$ cat config.mk
export PLATFORM = asap7
export DESIGN_NAME = key_conditioner
export DESIGN_NICKNAME = d
export VERILOG_FILES = /design/src/rtl/key_conditioner.sv
export SDC_FILE = /design/constraint.sdc
export NUM_CORES = 1
export LEC_CHECK = 0
export ABC_AREA = 1
export BUFFER_PORTS_ARGS = -buffer_cell BUFx4_ASAP7_75t_R
export CAP_MARGIN = 40
export CELL_PAD_IN_SITES_DETAIL_PLACEMENT = 1
export CELL_PAD_IN_SITES_GLOBAL_PLACEMENT = 1
export CORE_UTILIZATION = 45
export CORNER = BC
export DETAILED_ROUTE_END_ITERATION = 12
export PLACE_DENSITY = 0.72
export SLEW_MARGIN = 10
export SYNTH_ARGS = -nofsm -noshare
export SYNTH_HDL_FRONTEND = slang
export SYNTH_SLANG_ARGS = --single-unit
$ cat constraint.sdc
# times in ps, capacitances in fF
create_clock -name clk -period 570 [get_ports clk]
set_clock_uncertainty 15 [all_clocks]
set_input_delay 85.5 -clock clk [delete_from_list [all_inputs] [get_ports clk]]
set_output_delay 85.5 -clock clk [all_outputs]
set_load 2 [all_outputs]
$ cat src/rtl/key_conditioner.sv
// Two-button front end for the oven setpoint logic: synchronize, debounce, detect
// chords, auto-repeat on hold, and emit clean one-cycle inc/dec/confirm pulses.
module key_conditioner #(
  parameter int DEBOUNCE_CYCLES = 500000,
  parameter int CHORD_WINDOW    = 5000000,
  parameter int REPEAT_DELAY    = 25000000,
  parameter int REPEAT_RATE     = 5000000
) (
  input  logic clk,
  input  logic rst_n,
  input  logic key0,
  input  logic key1,
  output logic key0_level,
  output logic key1_level,
  output logic inc_pulse,
  output logic dec_pulse,
  output logic confirm_pulse
);

  localparam int RP_MAX = (REPEAT_DELAY > REPEAT_RATE) ? REPEAT_DELAY : REPEAT_RATE;
  localparam int DB_W   = $clog2(DEBOUNCE_CYCLES) + 1;
  localparam int CW_W   = $clog2(CHORD_WINDOW) + 1;
  localparam int RP_W   = $clog2(RP_MAX) + 1;

  typedef enum logic [2:0] {
    S_IDLE,
    S_PENDING,
    S_HELD,
    S_REPEAT,
    S_WAIT_RELEASE
  } state_t;

  logic [1:0]      meta;
  logic [1:0]      sync_q;
  logic [1:0]      synced;
  logic [1:0]      level;
  logic [DB_W-1:0] db_cnt [2];

  state_t          state;
  logic            sel;
  logic [CW_W-1:0] chord_cnt;
  logic [RP_W-1:0] rep_cnt;

  // Index 1 is key1 (increase), index 0 is key0 (decrease).
  assign synced     = ~sync_q;
  assign key0_level = level[0];
  assign key1_level = level[1];

  // NOTE: reset is sampled on the clock edge only, so it is tested inside the
  // clocked block rather than listed in the sensitivity list.
  always_ff @(posedge clk) begin
    if (!rst_n) begin
      meta   <= 2'b11;
      sync_q <= 2'b11;
    end else begin
      meta   <= {key1, key0};
      sync_q <= meta;
    end
  end

  always_ff @(posedge clk) begin
    if (!rst_n) begin
      level <= 2'b00;
      for (int k = 0; k < 2; k++) db_cnt[k] <= '0;
    end else begin
      for (int k = 0; k < 2; k++) begin
        if (synced[k] == level[k]) begin
          db_cnt[k] <= '0;
        end else if (db_cnt[k] == DB_W'(DEBOUNCE_CYCLES - 1)) begin
          level[k]  <= synced[k];
          db_cnt[k] <= '0;
        end else if (db_cnt[k] != '1) begin
          db_cnt[k] <= db_cnt[k] + DB_W'(1);
        end
      end
    end
  end

  // Chord/repeat FSM; sel remembers which key owns PENDING/HELD/REPEAT.
  always_ff @(posedge clk) begin
    if (!rst_n) begin
      state         <= S_IDLE;
      sel           <= 1'b0;
      chord_cnt     <= '0;
      rep_cnt       <= '0;
      inc_pulse     <= 1'b0;
      dec_pulse     <= 1'b0;
      confirm_pulse <= 1'b0;
    end else begin
      inc_pulse     <= 1'b0;
      dec_pulse     <= 1'b0;
      confirm_pulse <= 1'b0;
      case (state)
        S_IDLE: begin
          if (level[0] && level[1]) begin
            confirm_pulse <= 1'b1;
            state         <= S_WAIT_RELEASE;
          end else if (level[0] || level[1]) begin
            sel       <= level[1];
            chord_cnt <= '0;
            state     <= S_PENDING;
          end
        end

        S_PENDING: begin
          if (chord_cnt != '1) chord_cnt <= chord_cnt + CW_W'(1);
          // A second key always means confirm, even on the expiry cycle.
          if (level[~sel]) begin
            confirm_pulse <= 1'b1;
            state         <= S_WAIT_RELEASE;
          end else if (!level[sel]) begin
            inc_pulse <= sel;
            dec_pulse <= ~sel;
            state     <= S_IDLE;
          end else if (chord_cnt == CW_W'(CHORD_WINDOW - 1)) begin
            inc_pulse <= sel;
            dec_pulse <= ~sel;
            rep_cnt   <= '0;
            state     <= S_HELD;
          end
        end

        S_HELD, S_REPEAT: begin
          if (rep_cnt != '1) rep_cnt <= rep_cnt + RP_W'(1);
          if (level[~sel] && level[sel]) begin
            confirm_pulse <= 1'b1;
            state         <= S_WAIT_RELEASE;
          end else if (level[~sel]) begin
            sel       <= ~sel;
            chord_cnt <= '0;
            state     <= S_PENDING;
          end else if (!level[sel]) begin
            state <= S_IDLE;
          end else if ((state == S_HELD   && rep_cnt == RP_W'(REPEAT_DELAY - 1)) ||
                       (state == S_REPEAT && rep_cnt == RP_W'(REPEAT_RATE - 1))) begin
            inc_pulse <= sel;
            dec_pulse <= ~sel;
            rep_cnt   <= '0;
            state     <= S_REPEAT;
          end
        end

        S_WAIT_RELEASE: begin
          if (!level[0] && !level[1]) state <= S_IDLE;
        end

        default: state <= S_IDLE;
      endcase
    end
  end

endmodule

==> results of run 1 <==
## logic make-up (layout without fill, tap and decap cells)
group / count (synthesis) / in the layout / synth area share (%)
and+or+nand+nor: 355 / 355 / 37.0
xor gates and xnor gates: 33 / 33 / 5.34
AOI/OAI and AO/OA: 176 / 176 / 19.7
buffers and inverters: 138 / 134 / 7.64
DFF: 103 / 103 / 30.3
## per-stage QoR
step	std cells	worst slack [ps]	area [um2]
6_report	909	240	103
5_1_grt	909	225	103
4_1_cts	909	238	103
3_5_place_dp	893	238	101
3_3_place_gp	892	241	100
2_1_floorplan	805	325	99.1
## worst max-delay path, cell delays in order, from the launching register on
cell and delay [ps]:
DFFHQNx1 48, INVx2 15, NOR2x1 38, INVx1 39, OAI21x1 57, INVx2 50, OAI21x1 33, AOI21x1 17
## final timing paths
check / startpoint / to / slack (ps)
setup / recovery: state[2]$_SDFFE_PN0P_ / rep_cnt[23]$_SDFFE_PN0P_ / 240
hold / removal: meta[1]$_SDFF_PN1_ / sync_q[1]$_SDFF_PN1_ / 16
setup reg to reg: state[2]$_SDFFE_PN0P_ / rep_cnt[23]$_SDFFE_PN0P_ / 240
hold reg to reg: meta[1]$_SDFF_PN1_ / sync_q[1]$_SDFF_PN1_ / 16
## final cells by class
class / count / area, um2 / share of cell area [%]
well taps: 108 / 3.15 / 3.07
clock buffers: 11 / 1.43 / 1.39
inverters: 108 / 4.88 / 4.76
multi-input cells: 564 / 61.5 / 59.9
clock inverters: 5 / 0.569 / 0.554
repair buffers: 10 / 1.05 / 1.02
flip-flops and latches: 103 / 30.0 / 29.3
## sequential cells by signal, indices dropped and copies added, names as in the netlist
| signal | count |
|---|---|
| state | 3 |
| confirm_pulse | 1 |
| dec_pulse | 1 |
| meta | 2 |
| db_cnt | 40 |
| chord_cnt | 24 |
| rep_cnt | 26 |
| level | 2 |
| inc_pulse | 1 |
| sel | 1 |
| sync_q | 2 |
## where the power goes
| part | switching [W] | internal (W) | leakage, nW |
|---|---|---|---|
| sequential | 0.00000543 | 0.000275 | 16.9 |
| combinational | 0.0000648 | 0.0000281 | 42.7 |
| clock | 0.000106 | 0.0000721 | 1.66 |
| total | 0.000176 | 0.000376 | 61.3 |
## cells in the final DEF (no fill, tap or decap)
| cell type | netlist | routed |
|---|---|---|
| AO21x2 | 1 | 1 |
| OR5x1 | 2 | 2 |
| OA21x2 | 28 | 28 |
| OR3x1 | 1 | 1 |
| BUFx6f | 4 | 1 |
| BUFx4 | 0 | 17 |
| NOR2x1 | 100 | 100 |
| OR4x1 | 5 | 5 |
| NAND2x2 | 12 | 12 |
| NOR3x1 | 19 | 19 |
| INVx2 | 4 | 4 |
| NAND3x1 | 30 | 30 |
| AND4x1 | 12 | 12 |
| AOI21x1 | 82 | 82 |
| AOI211x1 | 1 | 1 |
| AO21x1 | 27 | 27 |
| AND2x2 | 29 | 29 |
| OAI21x1 | 33 | 33 |
| DFFHQNx1 | 103 | 103 |
| NAND2x1 | 88 | 88 |
| BUFx3 | 11 | 1 |
| AND2x4 | 2 | 2 |
| AOI22x1 | 1 | 1 |
| OA211x2 | 1 | 1 |
| INVx8 | 0 | 1 |
| AO221x1 | 1 | 1 |
| AND3x4 | 1 | 1 |
| BUFx24 | 0 | 1 |
| AO31x2 | 1 | 1 |
| BUFx2 | 14 | 1 |
| INVx6 | 0 | 1 |
| NOR2x2 | 13 | 13 |
| INVx4 | 1 | 1 |
| OR2x2 | 16 | 16 |
| AND3x1 | 25 | 25 |
| INVx5 | 1 | 4 |
| INVx1 | 102 | 102 |
| XOR2x2 | 22 | 22 |
| XNOR2x2 | 11 | 11 |
## routing by layer
| metal | vias to the layer above | global-route usage [%] |
|---|---|---|
| M7 | - | 0 |
| M6 | 0 | 0 |
| M5 | 0 | 1.81 |
| M4 | 18 | 1.03 |
| M3 | 113 | 16.6 |
| M2 | 3432 | 18.5 |
| M1 | 2560 | - |
==> results.md, run 1 <==
* M3 wirelength from detailed routing at about 900 um
* Crit Path Category: flop to flop
* DRT Wirelength at about 1.8 mm
* Final Wtd Congestion at around 0.57
* Layout overhead on the synthesized area at 3.55%
* Global-route usage over all layers at approximately 7.8%
* Endpoint class of the critical path: flop
* Critical Path Fanout Max at 18
* Depth of the CTS H-tree at 3
* Clock slew at reported path FFs at 24 ps
* Count of max-cap constraint violations at 0
* Number of buffer cells added on primary ports at 8
* Antenna-violating nets left at 0
* Clock period minus worst slack at about 330 ps
* Die extent in y at roughly 17 um
* Startpoint types: flop
* Pin count of the biggest net entering global routing at 37
* Starting density of the core at roughly 46%
* Hold bufs inserted after CTS at 0
* Share of synthesized area occupied by flip-flops and latches at slightly above 30%
* Cell count after synthesis at 805
* Yosys top cell area share at between 30 and 40%
* Share of the core filled with cells at about 48%
* DRC at 0
* Boundary Pins at 9
* Average size of a mapped cell at around 0.12 um2
* Number of placement rows at 54
* CTS tree: done
* Clock net sink count at 103
* Number of gates given a new drive strength after cts at 0
* Count of synthesis-stage warnings from yosys at 1
* Slew headroom at around 50%
* P per Cell Area at between 5000 and 6000 nW/um2
* Number of vias per cell at 6.74
* Final hold violations at 0
* Async set-reset flop share out of synthesis at 0%
* Wire length on M4 at approximately 58 um
* Number of fill cells in the layout at between 1,000 and 1,500
* Placeable core region at around 220 um2
* Path depth of the worst reg2reg path at 7
* Critical Path AT at 354 ps
* Total number of vias at roughly 6,000
* Total standard cell area after synthesis at 99.1 um2
* Final setup vio count at 0
* Wire length of the first global-routing pass at 2.93 mm
* Maximum number of buffers from clock root to sink at 2
* Fin nets at 800
* Clock root buffer: BUFx4
* Final setup TNS at 0 ps
* Cell count of the worst hold path at 1
* IR drop worst, VDD at 1460 uV
* Most frequently used cell type in the post-synthesis netlist: DFFHQNx1
* DP Wirelength at about 1.3 mm
* P_leak at between 60 and 70 nW
* Antenna cell count at 0
* Area enclosed by the die boundary at approximately 280 um2
* Iteration count of the initial detailed-routing pass at 4
* TritonCTS Buffers at 9
* Post-CTS Repair Setup Buffers at 0
* Post-route worst hold slack at ~16 ps
* #FFs+latches synth at slightly above 100
* Most used flip-flop cell after synthesis: DFFHQNx1
* Proportion of layout cells with a drive suffix above 1 at about a fifth
* Vias in the first global route at about 6,200
* Top post-synthesis cells by area: DFFHQNx1 (30%), AOI21x1 (9.7%), NOR2x1 (8.8%)
* Uppermost metal layer occupied by signal nets: M5
* Latest clock arrival within the worst-skew pair at ~52 ps
* Overflow left after global routing at 0
* Fmax achieved at between 3000 and 4000 MHz
* Net Count, Synth at around 810
* Critical path required time at 594 ps
* Top cell types by occurrence after synthesis: DFFHQNx1 (103), INVx1 (102), NOR2x1 (100)
* RSZ-0062 raised after global routing: no
* Die Wd at 16.8 um
* Status: complete, no violations
* Max-slew violation total from the final report at 0
* Initial drt markers at 63
* Cell taking the most area after synthesis: DFFHQNx1
* M2 wire length at about 780 um
* Kind of path behind the tightest hold check: flop to flop
* Yosys cell types at 36
* Final Cycle Share at just under 60%
* Slew of the pin with the lowest slew margin at roughly 160 ps
* Overall power of the completed layout at 0.000552 W
* Average wire per standard cell at just under 2 um
Power figures use the tool's default switching activity.
==> run 2, diff against run 1 <==
ABC_AREA = 0   (was 1)
clock period = 320 ps   (was 570 ps; I/O delays follow)
==> run 2 against run 1 <==
Register-to-register slack got worse by 190 ps. Maximum frequency rose by 21%. Cell count decreased by 18%. Combinational power decreased by 40%. Design area decreased by 16%. Critical path type unchanged. Die area shrank 15%.
==> results.md, run 2 <==
* Status: complete, no violations
* Area used by multi-input combinational logic at 46.7 um2 (-24%)
* Clock net sink count at 103 (unchanged)
* Layout overhead on the synthesized area at 4.97%
* Total number of vias at 5,782 (-5.6%)
* Vias in the first global route at 5,591 (-11%)
* Average wire per standard cell at 2.10 um (+8.8%)
* Top post-synthesis cells by area: DFFHQNx1 (36%), AND3x1 (4.9%), OR4x1 (4.5%)
* Clock root buffer: BUFx4
* Kind of path behind the tightest hold check: primary input to flop
* Critical Path Fanout Max at 11 (-7)
* Wire length of the first global-routing pass at 2.60 mm (-11%)
* Post-route worst hold slack at 13.6 ps (-2.81 ps)
* #FFs+latches synth at 103 (unchanged)
* Number of placement rows at 49 (-9.3%)
* Pin count of the biggest net entering global routing at 48 (+30%)
* Final setup vio count at 0 (unchanged)
* IR drop worst, VDD at 2660 uV (+82%)
* Antenna cell count at 0 (unchanged)
* Die extent in y at 15.5 um (-7.8%)
* Boundary Pins at 9 (unchanged)
* Overflow left after global routing at 0 (unchanged)
* Placeable core region at 179 um2 (-17%)
* Total standard cell area after synthesis at 82.4 um2 (-17%)
* Net Count, Synth at 649 (-20%)
* Cell taking the most area after synthesis: DFFHQNx1
* Number of vias per cell at 7.77 (+15%)
* Count of max-cap constraint violations at 0 (unchanged)
* Average size of a mapped cell at 0.128 um2 (+3.8%)
* Slew of the pin with the lowest slew margin at 87.0 ps (-69.2 ps)
* Async set-reset flop share out of synthesis at 0% (unchanged)
* DRT Wirelength at 1.56 mm (-11%)
* Iteration count of the initial detailed-routing pass at 3 (-1)
* DRC at 0 (unchanged)
* Yosys top cell area share at 36.5% (+6.1 points)
* Clock period minus worst slack at 273 ps (-56.9 ps)
* Pre-CTS setup slack at 44.2 ps (-194 ps)
* Slew headroom at 72.8% (+22 points)
* Yosys cell types at 38 (+5.6%)
* Max-slew violation total from the final report at 0 (unchanged)
* DP Wirelength at 1.12 mm (-14%)
* Final hold violations at 0 (unchanged)
* Post-CTS Repair Setup Buffers at 0 (unchanged)
* Count of synthesis-stage warnings from yosys at 1 (unchanged)
* Die Wd at 15.5 um (-7.8%)
* Total area of sequential cells at 30.0 um2 (unchanged)
* Endpoint class of the critical path: flop
* Most used flip-flop cell after synthesis: DFFHQNx1
* Fmax achieved at 3670 MHz (+21%)
* Commonest cells after routing, fill and taps aside: DFFHQNx1 (103), INVx1 (66), AND3x1 (46)
* Maximum number of buffers from clock root to sink at 2 (unchanged)
* Final Cycle Share at 85.2% (+27 points)
* Most frequently used cell type in the post-synthesis netlist: DFFHQNx1
* P per Cell Area at 10,200 nW/um2 (+90%)
* Share of synthesized area occupied by flip-flops and latches at 36.5% (+6.1 points)
* Depth of the CTS H-tree at 3 (unchanged)
* Number of fill cells in the layout at 1,171 (-18%)
* TritonCTS Buffers at 9 (unchanged)
* P_leak at 54.6 nW (-11%)
* Reg with most FFs: db_cnt
* Final setup TNS at 0 ps (unchanged)
* Startpoint types: flop
* Antenna-violating nets left at 0 (unchanged)
* CTS tree: done
* Final Worst Setup Slack at 47.3 ps (-193 ps)
* Most frequent standard cell in the layout excluding fill and tap cells: DFFHQNx1
* Initial drt markers at 121 (+92%)
* Cell count after synthesis at 645 (-20%)
* Crit Path Category: flop to flop
* Critical Path AT at 299 ps (-54 ps)
* Proportion of layout cells with a drive suffix above 1 at 25.7% (+4.6 points)
* Critical path required time at 346 ps (-248 ps)
* Hold bufs inserted after CTS at 1 (+1)
* Latest clock arrival within the worst-skew pair at 51 ps (-2 ps)
* Clock slew at reported path FFs at 23 ps (about the same)
* Final standard cell count with taps included and fillers excluded at 744 (-18%)
* RSZ-0062 raised after global routing: no
* Starting density of the core at 46.1% (+0.21 points)
* Fin nets at 646 (-19%)
* Flip-flop count of the largest register after layout at 40 (unchanged)
* Global-route usage over all layers at 7.97% (+0.12 points)
* Top cell types by occurrence after synthesis: DFFHQNx1 (103), INVx1 (66), AND3x1 (46)
* Final Wtd Congestion at 0.574 (+0.65%)
* Number of gates given a new drive strength after cts at 0 (unchanged)
* Biggest registers after layout: db_cnt x40, rep_cnt x26, chord_cnt x24
* Placed Cells at 727 (-19%)
* Number of buffer cells added on primary ports at 8 (unchanged)
* Area enclosed by the die boundary at 241 um2 (-15%)
[run 2: changes by cell type after synthesis, sizes merged, moves of 12 or more]
cell | previous run | this run
NOR2 | 113 | 20
OA211 | 1 | 18
AND3 | 26 | 49
AO32 | 0 | 16
INV | 108 | 67
OR3 | 1 | 42
NOR3 | 19 | 7
OR4 | 5 | 39
AO21 | 28 | 41
NAND2 | 100 | 29
AOI21 | 82 | 2
NAND3 | 30 | 4
[run 2: cell families after synthesis]
family | count (synthesis) | synth area share [%]
AND/OR/NAND/NOR | 285 | 33.5
XOR/XNOR | 18 | 3.50
AO/OA/AOI/OAI | 139 | 19.6
flip-flops | 103 | 36.5
buffers and inverters | 100 | 6.88
[run 2: worst paths after layout]
check,startpoint,end,slack (ps),depth (start not counted)
worst max-delay path,rep_cnt[10]$_SDFFE_PN0P_,rep_cnt[20]$_SDFFE_PN0P_,47,6
worst max register to register,rep_cnt[10]$_SDFFE_PN0P_,rep_cnt[20]$_SDFFE_PN0P_,47,6
worst min register to register,meta[1]$_SDFF_PN1_,sync_q[1]$_SDFF_PN1_,17,1
worst min-delay path,key0,meta[0]$_SDFF_PN1_,14,3
[run 2: per-stage QoR]
stage / utilization (%) / total power [W] / cell area [um2]
after floorplan: - / 0.000561 / 82.4
after global placement: 47.1 / 0.000564 / 84.1
after detailed placement: 47.1 / 0.000564 / 84.1
after CTS: 48.4 / 0.000890 / 86.4
after global routing: 48.4 / 0.000905 / 86.5
final: 48.4 / 0.000885 / 86.5
[run 2: critical path, cell delays in order, from the launching register on]
cell      delay [ps]
DFFHQNx1          50
OR4x1             40
OR4x1             32
OR5x1             56
AND4x1            30
NAND3x1           19
AND3x1            20
[run 2: power breakdown]
| part | internal, W | switching, W | total, W |
|---|---|---|---|
| Clock | 0.000170 | 0.000171 | 0.000341 |
| Sequential | 0.000485 | 0.00000349 | 0.000488 |
| Combinational | 0.0000229 | 0.0000330 | 0.0000560 |
| Total | 0.000678 | 0.000207 | 0.000885 |
[run 2: area by class of cell]
cell class              instances  share of cell area, %
inverters                      67                   3.41
repair buffers                 19                   2.02
clock buffers                  13                   2.34
multi-input cells             442                   54.0
well taps                      98                   3.30
flip-flops and latches        103                   34.7
clock inverters                 2                  0.219
[run 2: layer usage]
| metal | vias to the layer above | routed length, um | track usage [%] |
|---|---|---|---|
| M1 | 2329 | - | - |
| M2 | 3266 | 692 | 19.2 |
| M3 | 170 | 776 | 16.3 |
| M4 | 17 | 70 | 1.20 |
| M5 | 0 | 21 | 1.80 |
| M6 | 0 | 0 | 0 |
| M7 | - | 0 | 0 |
==> run 3, diff against run 2 <==
CORE_ASPECT_RATIO = 1.1   (was not set)
==> run 3 against run 2 <==
Cell count rose by 0.81%. Clock power rose by 8.5%. Utilization is essentially flat. Wire length increased by 3.1%. Sequential power barely moved. Critical path depth is the same. Global-route usage rose by 0.24 points. Sequential share of layout area decreased by 0.32 points. Worst setup slack got worse by 12 ps. Worst hold slack worse by 3.2 ps. Die area barely moved.
==> results.md, run 3 (synthesis gave the netlist of run 2 again) <==
* Master of the slowest instance on the critical path: DFFHQNx1
* Clock root buffer: BUFx4
* Final setup TNS at 0 ps (unchanged)
* Chain of cells forming the critical path: OR4x1 -> OR5x1 -> OR4x2 -> NAND3x2 -> OR2x2 -> AO32x1
* Total number of vias at 5,823 (+0.71%)
* Latest clock arrival within the worst-skew pair at 53 ps (+2 ps)
* Iteration count of the initial detailed-routing pass at 4 (+1)
* Cell count of the worst hold path at 3 (unchanged)
* DP Wirelength at 1.16 mm (+3.1%)
* P per Cell Area at 10,500 nW/um2 (+2.3%)
* Die extent in y at 16.2 um (+4.2%)
* Max-slew violation total from the final report at 0 (unchanged)
* Final Wtd Congestion at 0.564 (-1.8%)
* Number of vias per cell at 7.76 (about the same)
* Reg with most FFs: db_cnt
* Total number of cells along the worst setup path at 6 (unchanged)
* Crit Path Category: flop to flop
* RSZ-0062 raised after global routing: no
* Flip-flop count of the largest register after layout at 40 (unchanged)
* Clock slew at reported path FFs at 27 ps (+4 ps)
* Commonest cells after routing, fill and taps aside: DFFHQNx1 (103), INVx1 (66), AND3x1 (46)
* Count of max-cap constraint violations at 0 (unchanged)
* IR drop worst, VDD at 3870 uV (+46%)
* Number of fill cells in the layout at 1,177 (+0.51%)
* Vias in the first global route at 5,646 (+0.98%)
* Placeable core region at 180 um2 (+1.0%)
* Boundary Pins at 9 (unchanged)
* M4 capacity usage during global routing at 1.42% (+0.23 points)
* Number of gates given a new drive strength after cts at 0 (unchanged)
* Proportion of layout cells with a drive suffix above 1 at 25.7% (unchanged)
* Clock period minus worst slack at 284 ps (+11.7 ps)
* Pin count of the biggest net entering global routing at 48 (unchanged)
* Initial drt markers at 151 (+25%)
* Wire length of the first global-routing pass at 2.65 mm (+1.8%)
* Total area of sequential cells at 30.0 um2 (unchanged)
* Hold bufs inserted after CTS at 2 (+1)
* DRT Wirelength at 1.61 mm (+3.1%)
* Depth of the CTS H-tree at 3 (unchanged)
* Final Cycle Share at 88.9% (+3.7 points)
* Family of cells with the greatest summed delay on the critical path: simple AND/OR/NAND/NOR gates
* P_leak at 54.9 nW (+0.49%)
* Cell area after layout at 87.3 um2 (+0.93%)
* Layout overhead on the synthesized area at 5.95%
* Area used by multi-input combinational logic at 46.7 um2 (unchanged)
* Critical Path AT at 312 ps (+13 ps)
* CTS tree: done
* DRC at 0 (unchanged)
* CP Buf/Inv Count at 0 (unchanged)
* Slew headroom at 72.3% (-0.49 points)
* Number of placement rows at 52 (+6.1%)
* Average wire per standard cell at 2.15 um (+2.3%)
* Post-CTS Repair Setup Buffers at 0 (unchanged)
* Biggest registers after layout: db_cnt x40, rep_cnt x26, chord_cnt x24
* Most frequent standard cell in the layout excluding fill and tap cells: DFFHQNx1
* Slew of the pin with the lowest slew margin at 88.6 ps (+1.56 ps)
* Starting density of the core at 45.7% (-0.47 points)
* Global-route usage over all layers at 8.21% (+0.24 points)
* Path depth of the worst reg2reg path at 6 (unchanged)
* Placed cell area at 84.3 um2 (+0.17%)
* Overflow left after global routing at 0 (unchanged)
* Fin nets at 645 (-0.15%)
* Antenna cell count at 0 (unchanged)
* Stage delay of the slowest cell on the critical path at 55 ps (about the same)
* Number of buffer cells added on primary ports at 8 (unchanged)
* TritonCTS Buffers at 9 (unchanged)
* Startpoint types: flop
* GR M2 Demand/Resource at 18.5% (-0.72 points)
* Clock net sink count at 103 (unchanged)
* Die Wd at 14.9 um (-4.1%)
* M3 usage at 17.5% (+1.1 points)
* Routing layer with the top usage in global route: M2
* Final hold violations at 0 (unchanged)
* Fmax achieved at 3520 MHz (-4.1%)
* Status: complete, no violations
* Area enclosed by the die boundary at 241 um2 (about the same)
* Critical Path Fanout Max at 25 (+14)
* Endpoint class of the critical path: flop
* Kind of path behind the tightest hold check: primary input to flop
* Maximum number of buffers from clock root to sink at 2 (unchanged)
* Final setup vio count at 0 (unchanged)
* Antenna-violating nets left at 0 (unchanged)
* Critical path required time at 348 ps (about the same)
-- run 3: cell count changes in the layout (fill, tap and decap cells not counted), sizes merged --
| cell | change |
|---|---|
| CKINVDC | +2 |
| BUF | -2 |
-- run 3: per-layer routing --
| metal | vias to the layer above | routed length (um) |
|---|---|---|
| M1 | 2328 | - |
| M2 | 3272 | 675 |
| M3 | 207 | 839 |
| M4 | 16 | 71 |
| M5 | 0 | 24 |
| M6 | 0 | 0 |
| M7 | - | 0 |
-- run 3: final cells by class --
| type | instances | area share (%) |
|---|---|---|
| clock buffers | 12 | 2.32 |
| clock inverters | 4 | 0.969 |
| repair buffers | 18 | 1.97 |
| multi-input cells | 442 | 53.5 |
| inverters | 67 | 3.37 |
| well taps | 104 | 3.47 |
| flip-flops and latches | 103 | 34.4 |
-- run 3: tightest hold or removal path, delay by kind of cell --
kind	cells	cell delay, ps
buffers and inverters	2	27
AND/OR/NAND/NOR	1	15
-- run 3: final timing paths --
path	start	endpoint	slack, ps
max	chord_cnt[18]$_SDFFE_PN0P_	chord_cnt[1]$_SDFFE_PN0P_	36
min	key0	meta[0]$_SDFF_PN1_	10
max reg2reg	chord_cnt[18]$_SDFFE_PN0P_	chord_cnt[1]$_SDFFE_PN0P_	36
min reg2reg	meta[0]$_SDFF_PN1_	sync_q[0]$_SDFF_PN1_	17
-- run 3: report_power, final --
| part | internal (W) | switching (W) |
|---|---|---|
| Clock | 0.000183 | 0.000186 |
| Sequential | 0.000485 | 0.00000351 |
| Combinational | 0.0000223 | 0.0000335 |
| Total | 0.000690 | 0.000223 |
-- run 3: per-stage QoR --
stage	util [%]	setup WS [ps]	cells	power, W	hold slack, ps
final	48.4	35.5	750	0.000914	10.4
after detailed placement	46.7	44.8	732	0.000563	16.9
after global routing	48.4	32.9	750	0.000935	6.98
after CTS	48.4	44.9	750	0.000919	8.84
after floorplan	-	59.5	645	0.000561	15.4
after global placement	46.7	47.6	732	0.000562	16.1
